`src/rtl/mdu_pkg.sv`:
```
// Shared constants for the multiply/divide unit: FSM state encodings and default widths.
package mdu_pkg;

   localparam int unsigned WIDTH_DEF = 32;
   localparam int unsigned CNT_W_DEF = 5;

   localparam logic [1:0] IDLE = 2'd0;
   localparam logic [1:0] RUN  = 2'd1;
   localparam logic [1:0] DONE = 2'd2;

endpackage

```
`src/rtl/mult_step.sv`:
```
// One shift-add iteration: conditionally add the multiplicand into hi, then shift {hi,lo} right.
module mult_step #(
   parameter int unsigned WIDTH = 32
) (
   input  logic [WIDTH:0]   hi,
   input  logic [WIDTH-1:0] lo,
   input  logic [WIDTH-1:0] mcand,
   output logic [WIDTH:0]   hi_next,
   output logic [WIDTH-1:0] lo_next
);

   logic [WIDTH:0] sum;

   always_comb begin
      sum = lo[0] ? (hi + {1'b0, mcand}) : hi;
      {hi_next, lo_next} = {1'b0, sum, lo[WIDTH-1:1]};
   end

endmodule

```
`src/rtl/seq_multiplier.sv`:
```
// Iterative signed/unsigned multiplier for MULT/MULTU; fixed WIDTH+1 cycle latency, result
// strobed straight into the HI/LO register.
module seq_multiplier
   import mdu_pkg::*;
#(
   parameter int unsigned WIDTH = WIDTH_DEF,
   parameter int unsigned CNT_W = CNT_W_DEF
) (
   input  logic               CLK,
   input  logic               Reset,
   input  logic               Start,
   input  logic               Signed,
   input  logic [WIDTH-1:0]   A,
   input  logic [WIDTH-1:0]   B,
   output logic               Busy,
   output logic               Done,
   output logic               HiLo_En,
   output logic [2*WIDTH-1:0] Product
);

   logic [1:0]         state_q;
   logic [CNT_W-1:0]   cnt_q;
   logic [WIDTH:0]     hi_q;
   logic [WIDTH-1:0]   lo_q;
   logic [WIDTH-1:0]   mcand_q;
   logic               neg_q;
   logic [2*WIDTH-1:0] product_q;

   logic [WIDTH-1:0]   a_mag, b_mag;
   logic               neg_d;
   logic [WIDTH:0]     hi_next;
   logic [WIDTH-1:0]   lo_next;
   logic [2*WIDTH-1:0] acc_next, prod_next;
   logic               last;

   // The magnitude of the most negative value wraps back to itself, read as unsigned.
   always_comb begin
      a_mag     = (Signed && A[WIDTH-1]) ? (~A + 1'b1) : A;
      b_mag     = (Signed && B[WIDTH-1]) ? (~B + 1'b1) : B;
      neg_d     = Signed & (A[WIDTH-1] ^ B[WIDTH-1]);
      acc_next  = {hi_next[WIDTH-1:0], lo_next};
      prod_next = neg_q ? (~acc_next + 1'b1) : acc_next;
      last      = (cnt_q == CNT_W'(WIDTH - 1));
   end

   mult_step #(
      .WIDTH (WIDTH)
   ) u_step (
      .hi      (hi_q),
      .lo      (lo_q),
      .mcand   (mcand_q),
      .hi_next (hi_next),
      .lo_next (lo_next)
   );

   always_ff @(posedge CLK or posedge Reset) begin
      if (Reset) begin
         state_q   <= IDLE;
         cnt_q     <= '0;
         hi_q      <= '0;
         lo_q      <= '0;
         mcand_q   <= '0;
         neg_q     <= 1'b0;
         product_q <= '0;
      end else begin
         case (state_q)
            IDLE: begin
               if (Start) begin
                  state_q <= RUN;
                  cnt_q   <= '0;
                  hi_q    <= '0;
                  lo_q    <= b_mag;
                  mcand_q <= a_mag;
                  neg_q   <= neg_d;
               end
            end
            RUN: begin
               hi_q  <= hi_next;
               lo_q  <= lo_next;
               cnt_q <= cnt_q + 1'b1;
               if (last) begin
                  state_q   <= DONE;
                  product_q <= prod_next;
               end
            end
            DONE:    state_q <= IDLE;
            default: state_q <= IDLE;
         endcase
      end
   end

   assign Busy    = (state_q != IDLE);
   assign Done    = (state_q == DONE);
   assign HiLo_En = (state_q == DONE);
   assign Product = product_q;

endmodule
```
`config.mk`:
```
export PLATFORM = ihp-sg13g2
export DESIGN_NAME = seq_multiplier
export DESIGN_NICKNAME = d
export VERILOG_FILES = /design/src/rtl/mdu_pkg.sv /design/src/rtl/mult_step.sv /design/src/rtl/seq_multiplier.sv
export SDC_FILE = /design/constraint.sdc
export NUM_CORES = 1
export LEC_CHECK = 0
export ABC_AREA = 1
export BUFFER_PORTS_ARGS = -buffer_cell sg13g2_buf_2
export CORE_MARGIN = 20
export CORE_UTILIZATION = 50
export CTS_BUF_LIST = sg13g2_buf_4
export DETAILED_ROUTE_END_ITERATION = 8
export GPL_TIMING_DRIVEN = 0
export PLACE_DENSITY = 0.71
export SYNTH_ARGS = -nofsm -noshare
export SYNTH_HDL_FRONTEND = slang
export SYNTH_HIERARCHICAL = 1
export SYNTH_SLANG_ARGS = --single-unit
```
`constraint.sdc`:
```
create_clock -name CLK -period 5.95 [get_ports CLK]
set_clock_uncertainty 0.1 [all_clocks]
set_input_delay 0.595 -clock CLK [delete_from_list [all_inputs] [get_ports CLK]]
set_output_delay 0.595 -clock CLK [all_outputs]
set_load 0.05 [all_outputs]
```
`ihp-sg13g2_excerpts/config.mk`:
```
# From ihp-sg13g2/config.mk (excerpt)
# The design's config.mk overrides what is set with ?=.
export DONT_USE_CELLS += \
sg13g2_lgcp_1 \
sg13g2_sighold \
sg13g2_slgcp_1 \
sg13g2_dfrbp_2
export IO_PLACER_V ?= Metal2
export IO_PLACER_H ?= Metal3
export CORE_MARGIN ?= 17.5
export PLACE_DENSITY ?= 0.65
export MIN_ROUTING_LAYER    ?= Metal2
export MAX_ROUTING_LAYER    ?= Metal5
```
`ihp-sg13g2_excerpts/tech.lef`:
```
# From ihp-sg13g2/lef/sg13g2_tech.lef (excerpt)
LAYER Metal2
  TYPE ROUTING ;
  DIRECTION VERTICAL ;
  PITCH 0.48 ;
  WIDTH 0.20 ;
END Metal2
LAYER Metal3
  TYPE ROUTING ;
  DIRECTION HORIZONTAL ;
  PITCH 0.42 ;
  WIDTH 0.20 ;
END Metal3
LAYER Metal4
  TYPE ROUTING ;
  DIRECTION VERTICAL ;
  PITCH 0.48 ;
  WIDTH 0.20 ;
END Metal4
LAYER Metal5
  TYPE ROUTING ;
  DIRECTION HORIZONTAL ;
  PITCH 0.42 ;
  WIDTH 0.20 ;
END Metal5
# From ihp-sg13g2/lef/sg13g2_stdcell.lef (excerpt)
SITE CoreSite
  CLASS CORE ;
  SIZE 0.48 BY 3.78 ;
END CoreSite
```
`ihp-sg13g2_excerpts/setRC.tcl`:
```
# From ihp-sg13g2/setRC.tcl (excerpt)
# kohm/um and pF/um, for estimates until the routed wires are extracted.
set_layer_rc -layer Metal2 -resistance 2.53519E-03 -capacitance 1.69121E-04
set_layer_rc -layer Metal3 -resistance 1.54329E-03 -capacitance 1.82832E-04
set_layer_rc -layer Metal4 -resistance 6.31424E-04 -capacitance 1.66454E-04
set_layer_rc -layer Metal5 -resistance 6.84051E-04 -capacitance 8.57431E-05
set_wire_rc -signal -resistance 2.07259E-03 -capacitance 1.73072E-04
set_wire_rc -clock -resistance 2.48603E-03 -capacitance 1.44812E-04
```
`ihp-sg13g2_excerpts/cells.lib`:
```
/* Excerpt of the cell library that the flow read, with its values unchanged. Cells: for some kinds
   of gate, the type with the most instances after synthesis (run 1). Some cells of the worst setup
   path after synthesis (run 1) are included. Some of that path's arcs have their delay table, with
   only the index points near the path's slews and loads. Where several tables fit an arc's edges,
   the slowest sets its delay; tables that set no delay on this path are left out. Further tables
   are examples, with their first few index points only. Everything else is left out. */
/* ihp-sg13g2/lib/sg13g2_stdcell_typ_1p20V_25C.lib */
library (sg13g2_stdcell_typ_1p20V_25C) {
  delay_model : table_lookup;
  capacitive_load_unit (1,pf);
  leakage_power_unit : "1pW";
  time_unit : "1ns";
  voltage_unit : "1V";
  input_threshold_pct_fall : 50;
  input_threshold_pct_rise : 50;
  nom_temperature : 25;
  nom_voltage : 1.2;
  output_threshold_pct_fall : 50;
  output_threshold_pct_rise : 50;
  slew_lower_threshold_pct_fall : 20;
  slew_lower_threshold_pct_rise : 20;
  slew_upper_threshold_pct_fall : 80;
  slew_upper_threshold_pct_rise : 80;
  operating_conditions (sg13g2_stdcell_typ_1p20V_25C) {
    process : 1;
    temperature : 25;
    voltage : 1.2;
  }
  power_lut_template (POWER_7x7ds1) {
    variable_1 : input_transition_time;
    variable_2 : total_output_net_capacitance;
  }
  lu_table_template (TIMING_DELAY_7x7ds1) {
    variable_1 : input_net_transition;
    variable_2 : total_output_net_capacitance;
  }
  cell (sg13g2_a21oi_1) {
    area : 9.072;
    cell_leakage_power : 114.477;
    pin (Y) {
      direction : "output";
      function : "!((A1*A2)+B1)";
      timing () {
        related_pin : "A1";
        timing_sense : negative_unate;
        timing_type : combinational;
        cell_rise (TIMING_DELAY_7x7ds1) {
          index_1 ("0.0186, 0.0966");
          index_2 ("0.001, 0.0234");
          values ( \
            "0.0469102, 0.178703", \
            "0.0726478, 0.211162" \
          );
        }
        cell_fall (TIMING_DELAY_7x7ds1) {
          index_1 ("0.0186, 0.0966");
          index_2 ("0.001, 0.0234, 0.039");
          values ( \
            "0.0394872, 0.134277, 0.198303", \
            "0.0686326, 0.176287, 0.240891" \
          );
        }
      }
      internal_power () {
        related_pin : "B1";
        rise_power (POWER_7x7ds1) {
          index_1 ("0.0186, 0.0966");
          index_2 ("0.001, 0.0234, 0.039");
          values ( \
            "0.00220478, 0.00264468, 0.0026041", \
            "0.00214634, 0.00240001, 0.00244723" \
          );
        }
      }
    }
    pin (A1) {
      direction : "input";
      capacitance : 0.00301392;
    }
    pin (A2) {
      direction : "input";
      capacitance : 0.00304949;
    }
    pin (B1) {
      direction : "input";
      capacitance : 0.00287829;
    }
  }
  cell (sg13g2_dfrbpq_1) {
    area : 48.9888;
    pin (Q) {
      direction : "output";
      function : "IQ";
      timing () {
        related_pin : "CLK";
        timing_sense : non_unate;
        timing_type : rising_edge;
        cell_rise (TIMING_DELAY_7x7ds1) {
          index_1 ("0.0186, 0.0966, 0.174");
          index_2 ("0.001, 0.0234");
          values ( \
            "0.156312, 0.221556", \
            "0.193883, 0.259702", \
            "0.219552, 0.28525" \
          );
        }
      }
    }
    pin (CLK) {
      direction : "input";
      capacitance : 0.00276968;
    }
    pin (D) {
      direction : "input";
      capacitance : 0.00141962;
    }
    pin (RESET_B) {
      direction : "input";
      capacitance : 0.00508666;
    }
    ff (IQ,IQN) {
      clear : "RESET_B'";
      clocked_on : "CLK";
      next_state : "D";
    }
  }
  cell (sg13g2_inv_1) {
    area : 5.4432;
    pin (Y) {
      direction : "output";
      function : "!(A)";
      timing () {
        related_pin : "A";
        timing_sense : negative_unate;
        timing_type : combinational;
        cell_rise (TIMING_DELAY_7x7ds1) {
          index_1 ("0.0186, 0.0966, 0.174");
          index_2 ("0.001, 0.0234");
          values ( \
            "0.0205647, 0.0848969", \
            "0.0398334, 0.127379", \
            "0.0494593, 0.16103" \
          );
        }
      }
    }
    pin (A) {
      direction : "input";
      capacitance : 0.00286745;
    }
  }
  cell (sg13g2_nand2_1) {
    area : 7.2576;
    cell_leakage_power : 81.2456;
    pin (Y) {
      direction : "output";
      function : "!(A*B)";
      internal_power () {
        related_pin : "B";
        rise_power (POWER_7x7ds1) {
          index_1 ("0.0186, 0.0966, 0.174");
          index_2 ("0.001, 0.0234, 0.039");
          values ( \
            "0.00191815, 0.00206323, 0.00203896", \
            "0.00176814, 0.00192937, 0.00193448", \
            "0.00188254, 0.00186873, 0.00190522" \
          );
        }
      }
    }
    pin (A) {
      direction : "input";
      capacitance : 0.00288593;
    }
    pin (B) {
      direction : "input";
      capacitance : 0.00297812;
    }
  }
  cell (sg13g2_nand2_2) {
    area : 10.8864;
    pin (Y) {
      direction : "output";
      function : "!(A*B)";
      timing () {
        related_pin : "A";
        timing_sense : negative_unate;
        timing_type : combinational;
        cell_fall (TIMING_DELAY_7x7ds1) {
          index_1 ("0.0186, 0.0966, 0.174");
          index_2 ("0.001, 0.0468, 0.078");
          values ( \
            "0.027759, 0.128487, 0.194985", \
            "0.0486642, 0.169885, 0.237191", \
            "0.0604594, 0.205843, 0.277278" \
          );
        }
      }
    }
    pin (A) {
      direction : "input";
      capacitance : 0.00559162;
    }
    pin (B) {
      direction : "input";
      capacitance : 0.00571313;
    }
  }
  cell (sg13g2_nor2_1) {
    area : 7.2576;
    cell_leakage_power : 82.9235;
    pin (Y) {
      direction : "output";
      function : "!(A+B)";
    }
    pin (A) {
      direction : "input";
      capacitance : 0.00304068;
    }
    pin (B) {
      direction : "input";
      capacitance : 0.00291906;
    }
  }
  cell (sg13g2_nor3_1) {
    area : 9.072;
    pin (Y) {
      direction : "output";
      function : "!(A+B+C)";
      timing () {
        related_pin : "C";
        timing_sense : negative_unate;
        timing_type : combinational;
        cell_rise (TIMING_DELAY_7x7ds1) {
          index_1 ("0.0186, 0.0966");
          index_2 ("0.001, 0.0234, 0.039");
          values ( \
            "0.05497, 0.255903, 0.392517", \
            "0.079928, 0.28532, 0.42247" \
          );
        }
      }
    }
    pin (A) {
      direction : "input";
      capacitance : 0.00301098;
    }
    pin (B) {
      direction : "input";
      capacitance : 0.00302226;
    }
    pin (C) {
      direction : "input";
      capacitance : 0.00289876;
    }
  }
  cell (sg13g2_xnor2_1) {
    area : 14.5152;
    pin (Y) {
      direction : "output";
      function : "!(A^B)";
      timing () {
        related_pin : "B";
        timing_sense : positive_unate;
        timing_type : combinational;
        when : "A";
        cell_fall (TIMING_DELAY_7x7ds1) {
          index_1 ("0.0186, 0.0966");
          index_2 ("0.001, 0.0234, 0.039");
          values ( \
            "0.0719399, 0.16319, 0.226812", \
            "0.103958, 0.197621, 0.261463" \
          );
        }
      }
    }
    pin (A) {
      direction : "input";
      capacitance : 0.00562179;
    }
    pin (B) {
      direction : "input";
      capacitance : 0.00508831;
    }
  }
}
```
# [Word level (Yosys, flattened, before mapping)]
# Index checks and enable logic that the tools add are counted.
[classes] mux=13 bitwise=5 addsub=5 n_reduce_logical=9 n_eq_ne=5
[ops] op="two-way mux 32 bit" n=3
[ops] op="two-way mux 33 bit" n=2
[ops] op="case mux 33 bit (2 select lines)" n=1
[ops] op="adder 32 x 1 -> 32 bit (second input constant)" n=2
[ops] op="adder 64 x 1 -> 64 bit (second input constant)" n=1
[ops] op="two-way mux 64 bit" n=1
[ops] op="NOT 32 bit" n=2
[ops] op="NOT 64 bit" n=1
[ops] op="case mux 32 bit (2 select lines)" n=1
[ops] op="adder 33 x 32 -> 33 bit" n=1
[ops] op="case mux 5 bit (2 select lines)" n=1
[ops] op="AND reduction 2 bit" n=4
[ops] op="adder 5 x 1 -> 5 bit (second input constant)" n=1
[ops] op="== test 5 bit (second input constant)" n=1
[ops] op="two-way mux 5 bit" n=1
[ops] op="two-way mux 2 bit" n=2
[ops] op="inequality test 2 bit (second input constant)" n=2
[ops] op="case mux 2 bit (2 select lines)" n=1
[ops] op="nonzero test 2 bit" n=2
[ops] op="== test 2 x 1 -> 1 bit (second input constant)" n=1
[ops] op="== test 2 bit (second input constant)" n=1
[ops] op="logical AND 1 bit" n=2
[ops] op="zero test 2 bit" n=1
[ops] op="bitwise AND 1 bit" n=1
[ops] op="bitwise XOR 1 bit" n=1
[totals] regBits=169 output_inout_bits=67 word_cells=44 inputBits=68

# [Logic depth before layout (Yosys ltp)]
# Gate-level depths: netlist (run 1).
[depth] word_depth=5 depth_mapped=40 ltp_nobuf=40

# [By module]
# Netlist (run 1), hierarchy kept.
[modules_own_cells] module="seq_multiplier" cells_per_inst=1152 area_per_inst_um2=16875.5 instances=1 seq_area_each_um2=8279.1
[modules_own_cells] module="mult_step" cells_per_inst=398 area_per_inst_um2=3405.6 instances=1 seq_area_each_um2=0.0

# [Least setup slack after synthesis (run 1)]
# No wires, ideal clock.
[synth_path] kind="reg2reg" start="reg hi_q[1]" end="reg product_q[62], in the netlist Product[62]" required_time_ns=5.726 path_stages_with_launch=39 synth_period_minus_slack_ns=2.696 t_arrival_ns=2.472 slack_ns=3.254 setup_time_ns=0.124 n_path_buf=0 path_cell_list="dfrbpq_1 nand2_2 inv_1 a21oi_2 nand2_1 nand3_1 nand2_1 nand3_1 nand2_1 nand3_1 nand2_1 nand3_1 nand2_1 nand3_1 nand2_1 nand3_1 nand2_1 nand2_2 (+3 left out) nand2_2 nand2_2 nand2_2 nand2_2 nand2_2 nand2_2 nand2_2 nand2_2 xnor2_1 a21oi_1 inv_1 nand3_1 nor3_1 nor2_1 inv_1 nand3_1 xnor2_1 a21oi_1"
[synth_via] elab_chain_len=5
[synth_lines] element="start, declared" line="seq_multiplier.sv:23" text="logic [WIDTH:0] hi_q;"
[synth_lines] element="start signal, assigned" line="seq_multiplier.sv:78" text="hi_q <= hi_next;"
[synth_lines] element="adder 33 x 32 -> 33 bit" line="mult_step.sv:15" text="sum = lo[0] ? (hi + {1'b0, mcand}) : hi;"
[synth_lines] element="two-way mux 33 bit" line="mult_step.sv:15"
[synth_lines] element="named net hi_next[26]" line="seq_multiplier.sv:31" text="logic [WIDTH:0] hi_next;"
[synth_lines] element="NOT 64 bit" line="seq_multiplier.sv:42" text="prod_next = neg_q ? (~acc_next + 1'b1) : acc_next;"
[synth_lines] element="adder 64 x 1 -> 64 bit" line="seq_multiplier.sv:42"
[synth_lines] element="two-way mux 64 bit" line="seq_multiplier.sv:42"
[synth_lines] element="end signal, assigned" line="seq_multiplier.sv:83" text="product_q <= prod_next;"
[synth_lines] element="end, declared" line="seq_multiplier.sv:27" text="logic [2*WIDTH-1:0] product_q;"
# The timed path passes the listed nets, and every way through them passes these cells.
# A chain may end at the register's enable or synchronous reset.

# [Worst setup path in the final report (run 1)]
[layout_path] start="reg hi_q[1]" end="reg product_q[57], in the netlist Product[57]"
# Same word-level chain as after synthesis.

# [Use of the excerpt's cells after synthesis (run 1)]
[synth_cells_by_type] cell_type="nand2_1" n=220 total_area_um2=1596.7
[synth_cells_by_type] cell_type="nor2_1" n=216 total_area_um2=1567.6
[synth_cells_by_type] cell_type="a21oi_1" n=174 total_area_um2=1578.5
[synth_cells_by_type] cell_type="inv_1" n=174 total_area_um2=947.1
[synth_cells_by_type] cell_type="dfrbpq_1" n=169 total_area_um2=8279.1
[synth_cells_by_type] cell_type="xnor2_1" n=106 total_area_um2=1538.6
[synth_cells_by_type] cell_type="nand2_2" n=46 total_area_um2=500.8
[synth_cells_by_type] cell_type="nor3_1" n=12 total_area_um2=108.9
[synth_cells_by_type] cell_type="types not in the excerpt (28)" n=433 total_area_um2=4163.9
[synth_cells_by_type] cell_type="all cells" n=1550 total_area_um2=20281.2

# [Worst setup path after synthesis (run 1), arc by arc]
# No wires, ideal clock.
[synth_path_start] kind="reg2reg" launch_clk_at_ns=0.0000
[synth_arcs] cell_type="dfrbpq_1" pins="CLK -> Q" edges="rise -> rise" input_transition_ns=0.0000 load_cap_pF=0.0207 arc_delay_ns=0.2047
[synth_arcs] cell_type="nand2_2" pins="B -> Y" edges="rise -> fall" input_transition_ns=0.0929 load_cap_pF=0.0059 arc_delay_ns=0.0683
[synth_arcs] cell_type="inv_1" pins="A -> Y" edges="fall -> rise" input_transition_ns=0.0414 load_cap_pF=0.0088 arc_delay_ns=0.0509
[synth_arcs] cell_type="a21oi_2" pins="B1 -> Y" edges="rise -> fall" input_transition_ns=0.0474 load_cap_pF=0.0028 arc_delay_ns=0.0298
[synth_arcs] cell_type="nand2_1" pins="A -> Y" edges="fall -> rise" input_transition_ns=0.0318 load_cap_pF=0.0029 arc_delay_ns=0.0321
[synth_arcs] cell_type="nand3_1" pins="A -> Y" edges="rise -> fall" input_transition_ns=0.0321 load_cap_pF=0.0028 arc_delay_ns=0.0597
[synth_arcs] cell_type="nand2_1" pins="A -> Y" edges="fall -> rise" input_transition_ns=0.0508 load_cap_pF=0.0059 arc_delay_ns=0.0474
[synth_arcs] cell_type="nand3_1" pins="A -> Y" edges="rise -> fall" input_transition_ns=0.0402 load_cap_pF=0.0058 arc_delay_ns=0.0806
[synth_arcs] cell_type="nand2_1" pins="A -> Y" edges="fall -> rise" input_transition_ns=0.0749 load_cap_pF=0.0059 arc_delay_ns=0.0553
[synth_arcs] cell_type="nand3_1" pins="A -> Y" edges="rise -> fall" input_transition_ns=0.0449 load_cap_pF=0.0058 arc_delay_ns=0.0823
[synth_arcs] cell_type="nand2_1" pins="A -> Y" edges="fall -> rise" input_transition_ns=0.0782 load_cap_pF=0.0059 arc_delay_ns=0.0564
[synth_arcs] cell_type="nand3_1" pins="A -> Y" edges="rise -> fall" input_transition_ns=0.0456 load_cap_pF=0.0058 arc_delay_ns=0.0825
[synth_arcs] cell_type="(+15 left out)"
[synth_arcs] cell_type="nand2_2" pins="A -> Y" edges="rise -> fall" input_transition_ns=0.0419 load_cap_pF=0.0055 arc_delay_ns=0.0445
[synth_arcs] cell_type="nand2_2" pins="A -> Y" edges="fall -> rise" input_transition_ns=0.0349 load_cap_pF=0.0109 arc_delay_ns=0.0398
[synth_arcs] cell_type="xnor2_1" pins="B -> Y" edges="rise -> rise" input_transition_ns=0.0419 load_cap_pF=0.0030 arc_delay_ns=0.0837
[synth_arcs] cell_type="a21oi_1" pins="A1 -> Y" edges="rise -> fall" input_transition_ns=0.0662 load_cap_pF=0.0084 arc_delay_ns=0.0912
[synth_arcs] cell_type="inv_1" pins="A -> Y" edges="fall -> rise" input_transition_ns=0.0797 load_cap_pF=0.0097 arc_delay_ns=0.0676
[synth_arcs] cell_type="nand3_1" pins="B -> Y" edges="rise -> fall" input_transition_ns=0.0577 load_cap_pF=0.0057 arc_delay_ns=0.0954
[synth_arcs] cell_type="nor3_1" pins="C -> Y" edges="fall -> rise" input_transition_ns=0.0811 load_cap_pF=0.0030 arc_delay_ns=0.0932
[synth_arcs] cell_type="nor2_1" pins="B -> Y" edges="rise -> fall" input_transition_ns=0.0866 load_cap_pF=0.0057 arc_delay_ns=0.0557
[synth_arcs] cell_type="inv_1" pins="A -> Y" edges="fall -> rise" input_transition_ns=0.0446 load_cap_pF=0.0093 arc_delay_ns=0.0538
[synth_arcs] cell_type="nand3_1" pins="B -> Y" edges="rise -> fall" input_transition_ns=0.0501 load_cap_pF=0.0051 arc_delay_ns=0.0890
[synth_arcs] cell_type="xnor2_1" pins="B -> Y" edges="fall -> fall" input_transition_ns=0.0747 load_cap_pF=0.0030 arc_delay_ns=0.1034
[synth_arcs] cell_type="a21oi_1" pins="A1 -> Y" edges="fall -> rise" input_transition_ns=0.0426 load_cap_pF=0.0014 arc_delay_ns=0.0573
[synth_path_end] t_arrival_ns=2.4722 required_time_ns=5.7258 slack_ns=3.2536

==> metrics.cfg, run 1 <==
[synth]
syn_avg_cell_area_sq_um = 13.08
synth.top_cell.area_share = 0.4082
synthesis.nets = 1618
ys_top_cells_by_area = dfrbpq_1, nand2_1, a21oi_1
synth.most_common_cell = nand2_1
synthFlopType = dfrbpq_1
syn_inst = 1550
ys_warn_count = 4
synthDistinctLibCells = 36
ys_top_cells_by_count = nand2_1, nor2_1, a21oi_1, inv_1, dfrbpq_1
yosys.area.top_type = dfrbpq_1
synth-seq-cells = 169
syn-cell-area_sq_um = 20280
yosysSeqAreaShare = 0.4082

[drt]
vias = 10910
dr.first_iter.drc_count = 577
wire_per_inst_um = 26.73
dr.pass1.iters = 4
drc = 0
drt-total-wl_um = 48880
drtAntennaViolNets = 0
via_per_inst = 5.967

[clocking]
cts_buffer_depth = 3
cts_buffers = 49
post_cts_resized = 0
postCtsSetupBuffers = 0
cts_num_sinks = 169
cts_tree = built
cts_hold_buf = 0
clk_latency_ns = 0.41
root_buffer = buf_4
clk_pin_slew_ns = 0.05
h-tree-depth = 5

[job]
cap_viol_max_count = 0

[global_route]
grt_use_total = 0.1109
grt_pass1_wl_um = 74850
grt_max_degree = 17
grt-ovfl-total = 0
antenna_found_initial = 0
grt_pass1_vias = 10940

[die]
start_util = 0.5130
tap_cells = 0
die_area_sq_um = 58270
rows = 52
core_sq_um = 39530
ios = 135
die_h_um = 241.4
die_x_um = 241.4

[sta]
hold_violations = 0
drv_fanout = 1
worst_pin_slew_ns = 0.3157
drv_slew = 0
fmax_ghz = 0.2925
period_needed_ns = 3.419
setup_slack_ns = 2.531
tns_ns = 0
period_share = 0.5746
setup_violations = 0
rsz0062_at_grt = no
maxSlewHeadroom = 0.8741

[run_status]
failed_checks = max-fanout violations
status = finished, violations left

[worst_setup_path]
cp_top_family = simple AND/OR/NAND/NOR gates
slowest_delay_ns = 0.25
cp.required_ns = 6.13
critPathSlowestCell = dfrbpq_1
worstSetupEndpointType = flip-flop
worst-setup-path-type = flip-flop to flip-flop
cp_max_fo = 8
crit_buf_inv = 3
cpMostUsedCell = nand2_2
start_kind = flip-flop
critical_path_arrival_ns = 3.60

[cells_and_area]
finalNetCount = 1890
fill_cells = 2273
final_layout_size_suffix_gt1_frac = 0.1487
diodes = 0
syn2layout_area_growth_pct = 12.86

[worst_hold_path]
hold_class = flip-flop to flip-flop

[power]
pwr_density_cell_nw_per_um2 = 272.9
ir_drop_v = 0.006271
total_leakage_power_nw = 1135

[placement]
io_buffers = 134
hpwl_um = 39240
gp_congestion = 0.5258
dp_worst_setup_slack_ns = 2.641

[placed cells by master, fill, tap and decap left out, types with 2 or more instances in the layout]
cell	n
a21o_1	5
a21oi_1	174
a21oi_2	2
a22oi_1	5
and2_1	2
buf_1	177
buf_2	136
buf_4	52
dfrbpq_1	169
inv_1	183
inv_2	4
inv_4	2
nand2_1	220
nand2_2	46
nand2b_1	15
nand2b_2	2
nand3_1	53
nand3b_1	3
nand4_1	14
nor2_1	216
nor2_2	6
nor2b_1	12
nor2b_2	2
nor3_1	12
nor3_2	9
nor4_1	3
o21ai_1	146
or2_1	10
or2_2	9
xnor2_1	106
xor2_1	29
[sequential cells by signal (all words and copies together) (netlist names)]
name / cells
neg_q: 1
hi_q: 33
lo_q: 32
cnt_q: 5
Product: 64
state_q: 2
mcand_q: 32
[layer usage]
layer	track usage	share of wire	routed length, um
Metal2	0.2719	0.51	24710
Metal5	0	0.00014	7
Metal4	0.006827	0.051	2481
Metal3	0.1758	0.44	21690
[tightest hold or removal path: cells and delay by family (launching register included)]
family / cells / cell delay, ns
flops: 1 / 0.18
simple gates: 1 / 0.03
compound gates: 1 / 0.05
[final timing paths]
kind | from | end | slack, ns | cells after the start
setup / recovery | hi_q[1]$_DFFE_PP0P_ | Product[57]$_DFFE_PP0P_ | 2.53 | 35
hold / removal | cnt_q[2]$_DFFE_PP0P_ | cnt_q[2]$_DFFE_PP0P_ | 0.19 | 2
setup reg to reg | hi_q[1]$_DFFE_PP0P_ | Product[57]$_DFFE_PP0P_ | 2.53 | 35
hold reg to reg | cnt_q[2]$_DFFE_PP0P_ | cnt_q[2]$_DFFE_PP0P_ | 0.19 | 2
max in group asynchronous | Reset | hi_q[14]$_DFFE_PP0P_ | 4.26 | 6
min in group asynchronous | Reset | hi_q[25]$_DFFE_PP0P_ | 0.76 | 4
[kinds of logic after synthesis]
group                  after synthesis  synth area share
AO/OA/AOI/OAI                      332            0.1504
XOR/XNOR                           135           0.09662
buffers and inverters              276           0.08562
flip-flops                         169            0.4082
multiplexers                         1         0.0008946
other                                1         0.0003578
AND/OR/NAND/NOR                    636            0.2579
[power by group]
part / switching (W) / total, W / internal [W]
logic: 0.00200 / 0.00310 / 0.00109
registers: 0.000238 / 0.00254 / 0.00231
clock network: 0.000299 / 0.000606 / 0.000306
[through the flow]
step | instances | power, W | instance area [sq um] | utilization | hold slack (ns)
finish | 1829 | 0.006247 | 22890 | 0.5790 | 0.1886
global route | 1829 | 0.006655 | 22890 | 0.5790 | 0.1959
CTS | 1829 | 0.006232 | 22890 | 0.5790 | 0.1874
detailed placement | 1771 | 0.005622 | 22130 | 0.5598 | 0.1764
global placement | 1684 | 0.005510 | 21500 | 0.5438 | 0.1728
floorplan | 1550 | 0.004783 | 20280 | - | 0.1616
[cell type report]
class,instances,area (sq um),share of cell area
Buffer,96,738.5,0.03226
Clock buffer,49,711.2,0.03107
Clock inverter,9,48.99,0.002140
Inverter,180,997.9,0.04360
Multi-Input combinational cell,1104,10260,0.4482
Sequential cell,169,8279,0.3617
Tie cell,1,7.258,0.0003171
Timing Repair Buffer,221,1847,0.08070
No activity file was read; power rests on OpenSTA's default activity.
==> inputs of run 2 (changes only) <==
- PLACE_DENSITY: 0.71 -> 0.73
- clock period: 5.95 -> 2.8 ns (I/O delays scaled with it)
==> metrics.cfg, run 2 (synthesized netlist as in run 1, its figures left out) <==
[run_status]
failed_checks = max-fanout violations, negative setup slack
status = finished, violations left

[sta]
rsz0062_at_grt = yes
hold_violations = 0
drv_fanout = 1
maxSlewHeadroom = 0.8607
setup_violations = 21
worst_pin_slew_ns = 0.3493
setup_slack_ns = -0.3615
period_share = 1.129
period_needed_ns = 3.161
drv_slew = 0
fmax_ghz = 0.3163

[cells_and_area]
diodes = 0
layout_common_cells = buf_1, nor2_1, nand2_1
stdcell_area_sq_um = 25170
final_layout_size_suffix_gt1_frac = 0.1891
syn2layout_area_growth_pct = 24.12
multi_input_area_sq_um = 10580
fin_util = 0.6368
fin_cells = 2041
finalNetCount = 2102
fill_cells = 2070
largest_register_ff_count = 64
layout_commonest_cell = buf_1
regArea_sq_um = 8286

[clocking]
clk_pin_slew_ns = 0.05
h-tree-depth = 5
cts_buffer_depth = 3
cts_tree = built
root_buffer = buf_4
cts_buffers = 49
clk_latency_ns = 0.42
cts_num_sinks = 169

[global_route]
grt_max_degree = 17
grt-ovfl-total = 0
grt_pass1_vias = 12260
grt_pass1_wl_um = 83480
grt_use_total = 0.1236
antenna_found_initial = 0

[worst_setup_path]
worst-setup-path-type = flip-flop to flip-flop
critical_path_arrival_ns = 3.35
cp_top_family = simple AND/OR/NAND/NOR gates
start_kind = flip-flop
slowest_delay_ns = 0.22
critPathSlowestCell = dfrbpq_2
cp.required_ns = 2.99
reg2reg_slack_ns = -0.36
crit_buf_inv = 2
worstSetupEndpointType = flip-flop
cp_max_fo = 4
cpMostUsedCell = nand2_2

[die]
tap_cells = 0
ios = 135
die_h_um = 241.4
core_sq_um = 39530
die_area_sq_um = 58270
start_util = 0.5130
rows = 52
die_x_um = 241.4

[placement]
dp.cells = 1772
post_dp_cell_area_sq_um = 22140
gp_congestion = 0.5333
io_buffers = 134
dp_worst_setup_slack_ns = -0.5234
hpwl_um = 39300

[drt]
dr.first_iter.drc_count = 879
wire_per_inst_um = 26.69
dr.pass1.iters = 5
drc = 0
dr_wl_metal4_um = 4506
drtAntennaViolNets = 0
wl_metal3_um = 23150
metal2Wirelength_um = 26820
drt-total-wl_um = 54480
via_per_inst = 6.036
vias = 12320

[power]
total_leakage_power_nw = 1045
ir_drop_v = 0.04345
finalPower_w = 0.01489
pwr_density_cell_nw_per_um2 = 591.6

[worst_hold_path]
hold_class = input pin to flip-flop

[job]
cap_viol_max_count = 0

==> run 2: cell count changes in the layout (fill, tap and decap cells not counted), sizes merged <==
cell         delta
buf           +189
dlygate4sd2     +1
dlygate4sd3    +22
==> run 2: path summary, 6_finish.rpt <==
path | start | to | cells after the start
min | A[24] | mcand_q[24]$_DFFE_PP0P_ | 3
min in group asynchronous | Reset | Product[33]$_DFFE_PP0P_ | 3
min reg2reg | Product[59]$_DFFE_PP0P_ | Product[59]$_DFFE_PP0P_ | 2
max in group asynchronous | Reset | lo_q[25]$_DFFE_PP0P_ | 6
max reg2reg | mcand_q[1]$_DFFE_PP0P_ | Product[63]$_DFFE_PP0P_ | 40
max | mcand_q[1]$_DFFE_PP0P_ | Product[63]$_DFFE_PP0P_ | 40
==> run 2: where the power goes <==
group,total (W),internal (W),switching [W]
clock,0.00131,0.000651,0.000655
combinational,0.00817,0.00315,0.00502
sequential,0.00541,0.00491,0.000507
total,0.0149,0.00871,0.00618
==> run 2: layer usage <==
| metal | GRT usage | vias to the layer above | part of all wire |
|---|---|---|---|
| Metal5 | 0 | - | 0.000037 |
| Metal4 | 0.02116 | 2 | 0.083 |
| Metal3 | 0.1863 | 523 | 0.42 |
| Metal2 | 0.3018 | 5777 | 0.49 |
| Metal1 | - | 6017 | - |
==> run 2: area by class of cell <==
cell class,count,area share
multi-input cells,1104,0.4204
flip-flops and latches,169,0.3292
repair buffers,433,0.1496
inverters,180,0.04072
plain buffers,96,0.02962
clock buffers,49,0.02825
clock inverters,9,0.001946
tie cells,1,0.0002883
==> run 2: what timing repair did <==
action | in CTS | in global routing
setup buffers | 203 | 78
resized for setup | 49 | 71
pin swaps | 29 | 68
hold buffers | 18 | 5
endpoints found under the setup margin | 16 | 49
gates cloned | 0 | 0
endpoints found under the hold margin | 18 | 5
==> run 2: stage by stage <==
stage                     hold slack (ns)  setup TNS, ns
after CTS                        0.003967         -2.859
after global routing             0.002917         -9.576
after detailed placement           0.1818         -3.634
after global placement             0.1733         -2.060
final                             0.02708         -3.973
after floorplan                    0.1616              0
==> run 2: worst min-delay path: cells and delay by family <==
family	cells	cell delay (ns)
buffers and inverters	1	0.07
xor gates and xnor gates	1	0.08
AOI/OAI and AO/OA	1	0.06
==> inputs of run 3 (changes only) <==
--- a/config.mk
+++ b/config.mk
@@ -11,9 +11,9 @@
 export CORE_UTILIZATION = 50
 export CTS_BUF_LIST = sg13g2_buf_4
+export CTS_CLUSTER_DIAMETER = 40
 export DETAILED_ROUTE_END_ITERATION = 8
 export GPL_TIMING_DRIVEN = 0
-export PLACE_DENSITY = 0.73
+export PLACE_DENSITY = 0.74
 export SYNTH_ARGS = -nofsm -noshare
 export SYNTH_HDL_FRONTEND = slang
-export SYNTH_HIERARCHICAL = 1
 export SYNTH_SLANG_ARGS = --single-unit
==> constraint.sdc (replaced) <==
create_clock -name CLK -period 2.8 [get_ports CLK]
set_clock_uncertainty 0.1 [all_clocks]
set_input_delay 0.56 -clock CLK [delete_from_list [all_inputs] [get_ports CLK]]
set_output_delay 0.56 -clock CLK [all_outputs]
set_load 0.05 [all_outputs]
==> metrics.cfg, run 3 <==
[clocking]
cts_buffers = 49
clk_pin_slew_ns = 0.04
h-tree-depth = 5
cts_buffer_depth = 3
cts_tree = built
cts_num_sinks = 168
clk_latency_ns = 0.41
root_buffer = buf_4
cts_hold_buf = 0

[global_route]
grt_pass1_wl_um = 80810
grt_max_degree = 17
antenna_found_initial = 0
grt-ovfl-total = 0
grt_use_total = 0.1261
grt_pass1_vias = 11850

[drt]
wire_per_inst_um = 26.61
drtAntennaViolNets = 0
dr.pass1.iters = 4
drc = 0
vias = 11640
via_per_inst = 5.922
dr.first_iter.drc_count = 667
drt-total-wl_um = 52290

[power]
total_leakage_power_nw = 968.5
ir_drop_v = 0.01229
pwr_density_cell_nw_per_um2 = 568.9

[sta]
drv_slew = 0
setup_slack_ns = -1.066
maxSlewHeadroom = 0.8647
period_needed_ns = 3.866
hold_violations = 0
period_share = 1.381
setup_violations = 39
drv_fanout = 1
holdWs_ns = 0.1952
fmax_ghz = 0.2587
tns_ns = -18.29
rsz0062_at_grt = yes
worst_pin_slew_ns = 0.3391

[run_status]
status = finished, violations left
failed_checks = max-fanout violations, negative setup slack

[die]
die_x_um = 235.7
core_sq_um = 37660
rows = 51
die_h_um = 235.7
start_util = 0.5087
tap_cells = 0
ios = 135
die_area_sq_um = 55580

[worst_setup_path]
critPathSlowestCell = dfrbpq_2
startpoint = lo_q[1]$_DFFE_PP0P_
slowest_delay_ns = 0.20
r2r_start = lo_q[1]$_DFFE_PP0P_
worstSetupEndpointType = flip-flop
cpMostUsedCell = nand3_1
worst-setup-path-type = flip-flop to flip-flop
cp_max_fo = 3
critical_path_arrival_ns = 4.04
cp.required_ns = 2.97
start_kind = flip-flop

[synth]
yosys.area.top_type = dfrbpq_1
yosysSeqAreaShare = 0.4296
ys_top_cells_by_count = nand2_1, nor2_1, a21oi_1
synthDistinctLibCells = 29
ys_warn_count = 1
synth-seq-cells = 168
synth.most_common_cell = nand2_1
syn_avg_cell_area_sq_um = 13.25
ys_top_cells_by_area = dfrbpq_1, nand2_1, nor2_1
synthFlopType = dfrbpq_1
synthesis.nets = 1514
syn_inst = 1446
synth.top_cell.area_share = 0.4296
syn-cell-area_sq_um = 19160

[cells_and_area]
syn2layout_area_growth_pct = 26.89
multi_input_area_sq_um = 10070
finalNetCount = 2027
layout_common_cells = buf_1, nor2_1, nand2_1
regArea_sq_um = 8243
diodes = 0
fill_cells = 1979
fin_cells = 1965
final_layout_size_suffix_gt1_frac = 0.1781
layout_commonest_cell = buf_1
largest_register_ff_count = 64

[worst_hold_path]
hold_path.startpoint = Product[63]$_DFFE_PP0P_
hold_class = flip-flop to flip-flop

[placement]
dp.cells = 1668
hpwl_um = 36560
io_buffers = 134
gp_congestion = 0.4987

[job]
cap_viol_max_count = 0

## run 3: cell types whose count changed in the layout (fill, tap and decap cells not counted), moves of 11 or more
cell | previous run | this run
nand4_1 | 14 | 2
buf_2 | 154 | 139
buf_1 | 338 | 378
a21oi_1 | 152 | 164
inv_2 | 19 | 8
xnor2_1 | 106 | 92
xor2_1 | 29 | 43
inv_1 | 168 | 143
dlygate4sd3_1 | 22 | 0
a21oi_2 | 24 | 10
nand2_1 | 199 | 177
## run 3: cell type report
| class | instances | share of cell area |
|---|---|---|
| clock inverters | 8 | 0.001791 |
| clock buffers | 49 | 0.02926 |
| multi-input cells | 1062 | 0.4143 |
| plain buffers | 65 | 0.01956 |
| repair buffers | 462 | 0.1586 |
| flip-flops and latches | 168 | 0.3391 |
| inverters | 151 | 0.03739 |
## run 3: stage by stage
stage	utilization	total power (W)	setup slack (ns)	instance area, sq um
after detailed placement	0.5629	0.01189	-1.435	21200
after CTS	0.6523	0.01329	-0.9703	24570
final	0.6455	0.01383	-1.066	24310
after global placement	0.5459	0.01158	-1.250	20560
after floorplan	-	0.01003	-0.4210	19350
after global routing	0.6455	0.01470	-1.321	24310
## run 3: repair_timing
item,in CTS,in global routing
hold endpoints to repair,0,0
pin swaps,40,81
setup endpoints to repair,45,75
setup buffers,338,158
resized for setup,27,98
## run 3: critical path, delay by kind of cell (launching register included)
kind	cells	cell delay (ns)
buf+inv	5	0.48
simple gates	28	2.96
flops	1	0.20
## run 3: cell families (layout without fill, tap and decap cells)
family	count (synthesis)	after routing	share of synthesized area
AOI/OAI and AO/OA	323	323	0.1533
DFF	168	168	0.4296
buffers and inverters	216	735	0.06838
muxes	1	1	0.0009471
and+or+nand+nor	603	603	0.2455
xor gates and xnor gates	135	135	0.1023
## run 3: path summary, 6_finish.rpt
check,end,slack [ns],depth (start not counted)
worst max-delay path,Product[63]$_DFFE_PP0P_,-1.07,33
worst min-delay path,Product[63]$_DFFE_PP0P_,0.20,2
worst max register to register,Product[63]$_DFFE_PP0P_,-1.07,33
worst min register to register,Product[63]$_DFFE_PP0P_,0.20,2
max in group asynchronous,hi_q[31]$_DFFE_PP0P_,1.41,6
min in group asynchronous,hi_q[19]$_DFFE_PP0P_,0.64,4
## run 3: routing by layer
layer   global-route usage  routed length, um  vias to the layer above  part of all wire
Metal2              0.3170              26270                     5363              0.50
Metal5                   0                 22                        -           0.00042
Metal3              0.1886              21920                      491              0.42
Metal1                   -                  -                     5776                 -
Metal4             0.01457               4078                        6             0.078
## run 3: report_power, final
group          switching, W  internal [W]
combinational       0.00460       0.00243
sequential         0.000540       0.00499
clock              0.000624      0.000649
total               0.00577       0.00806
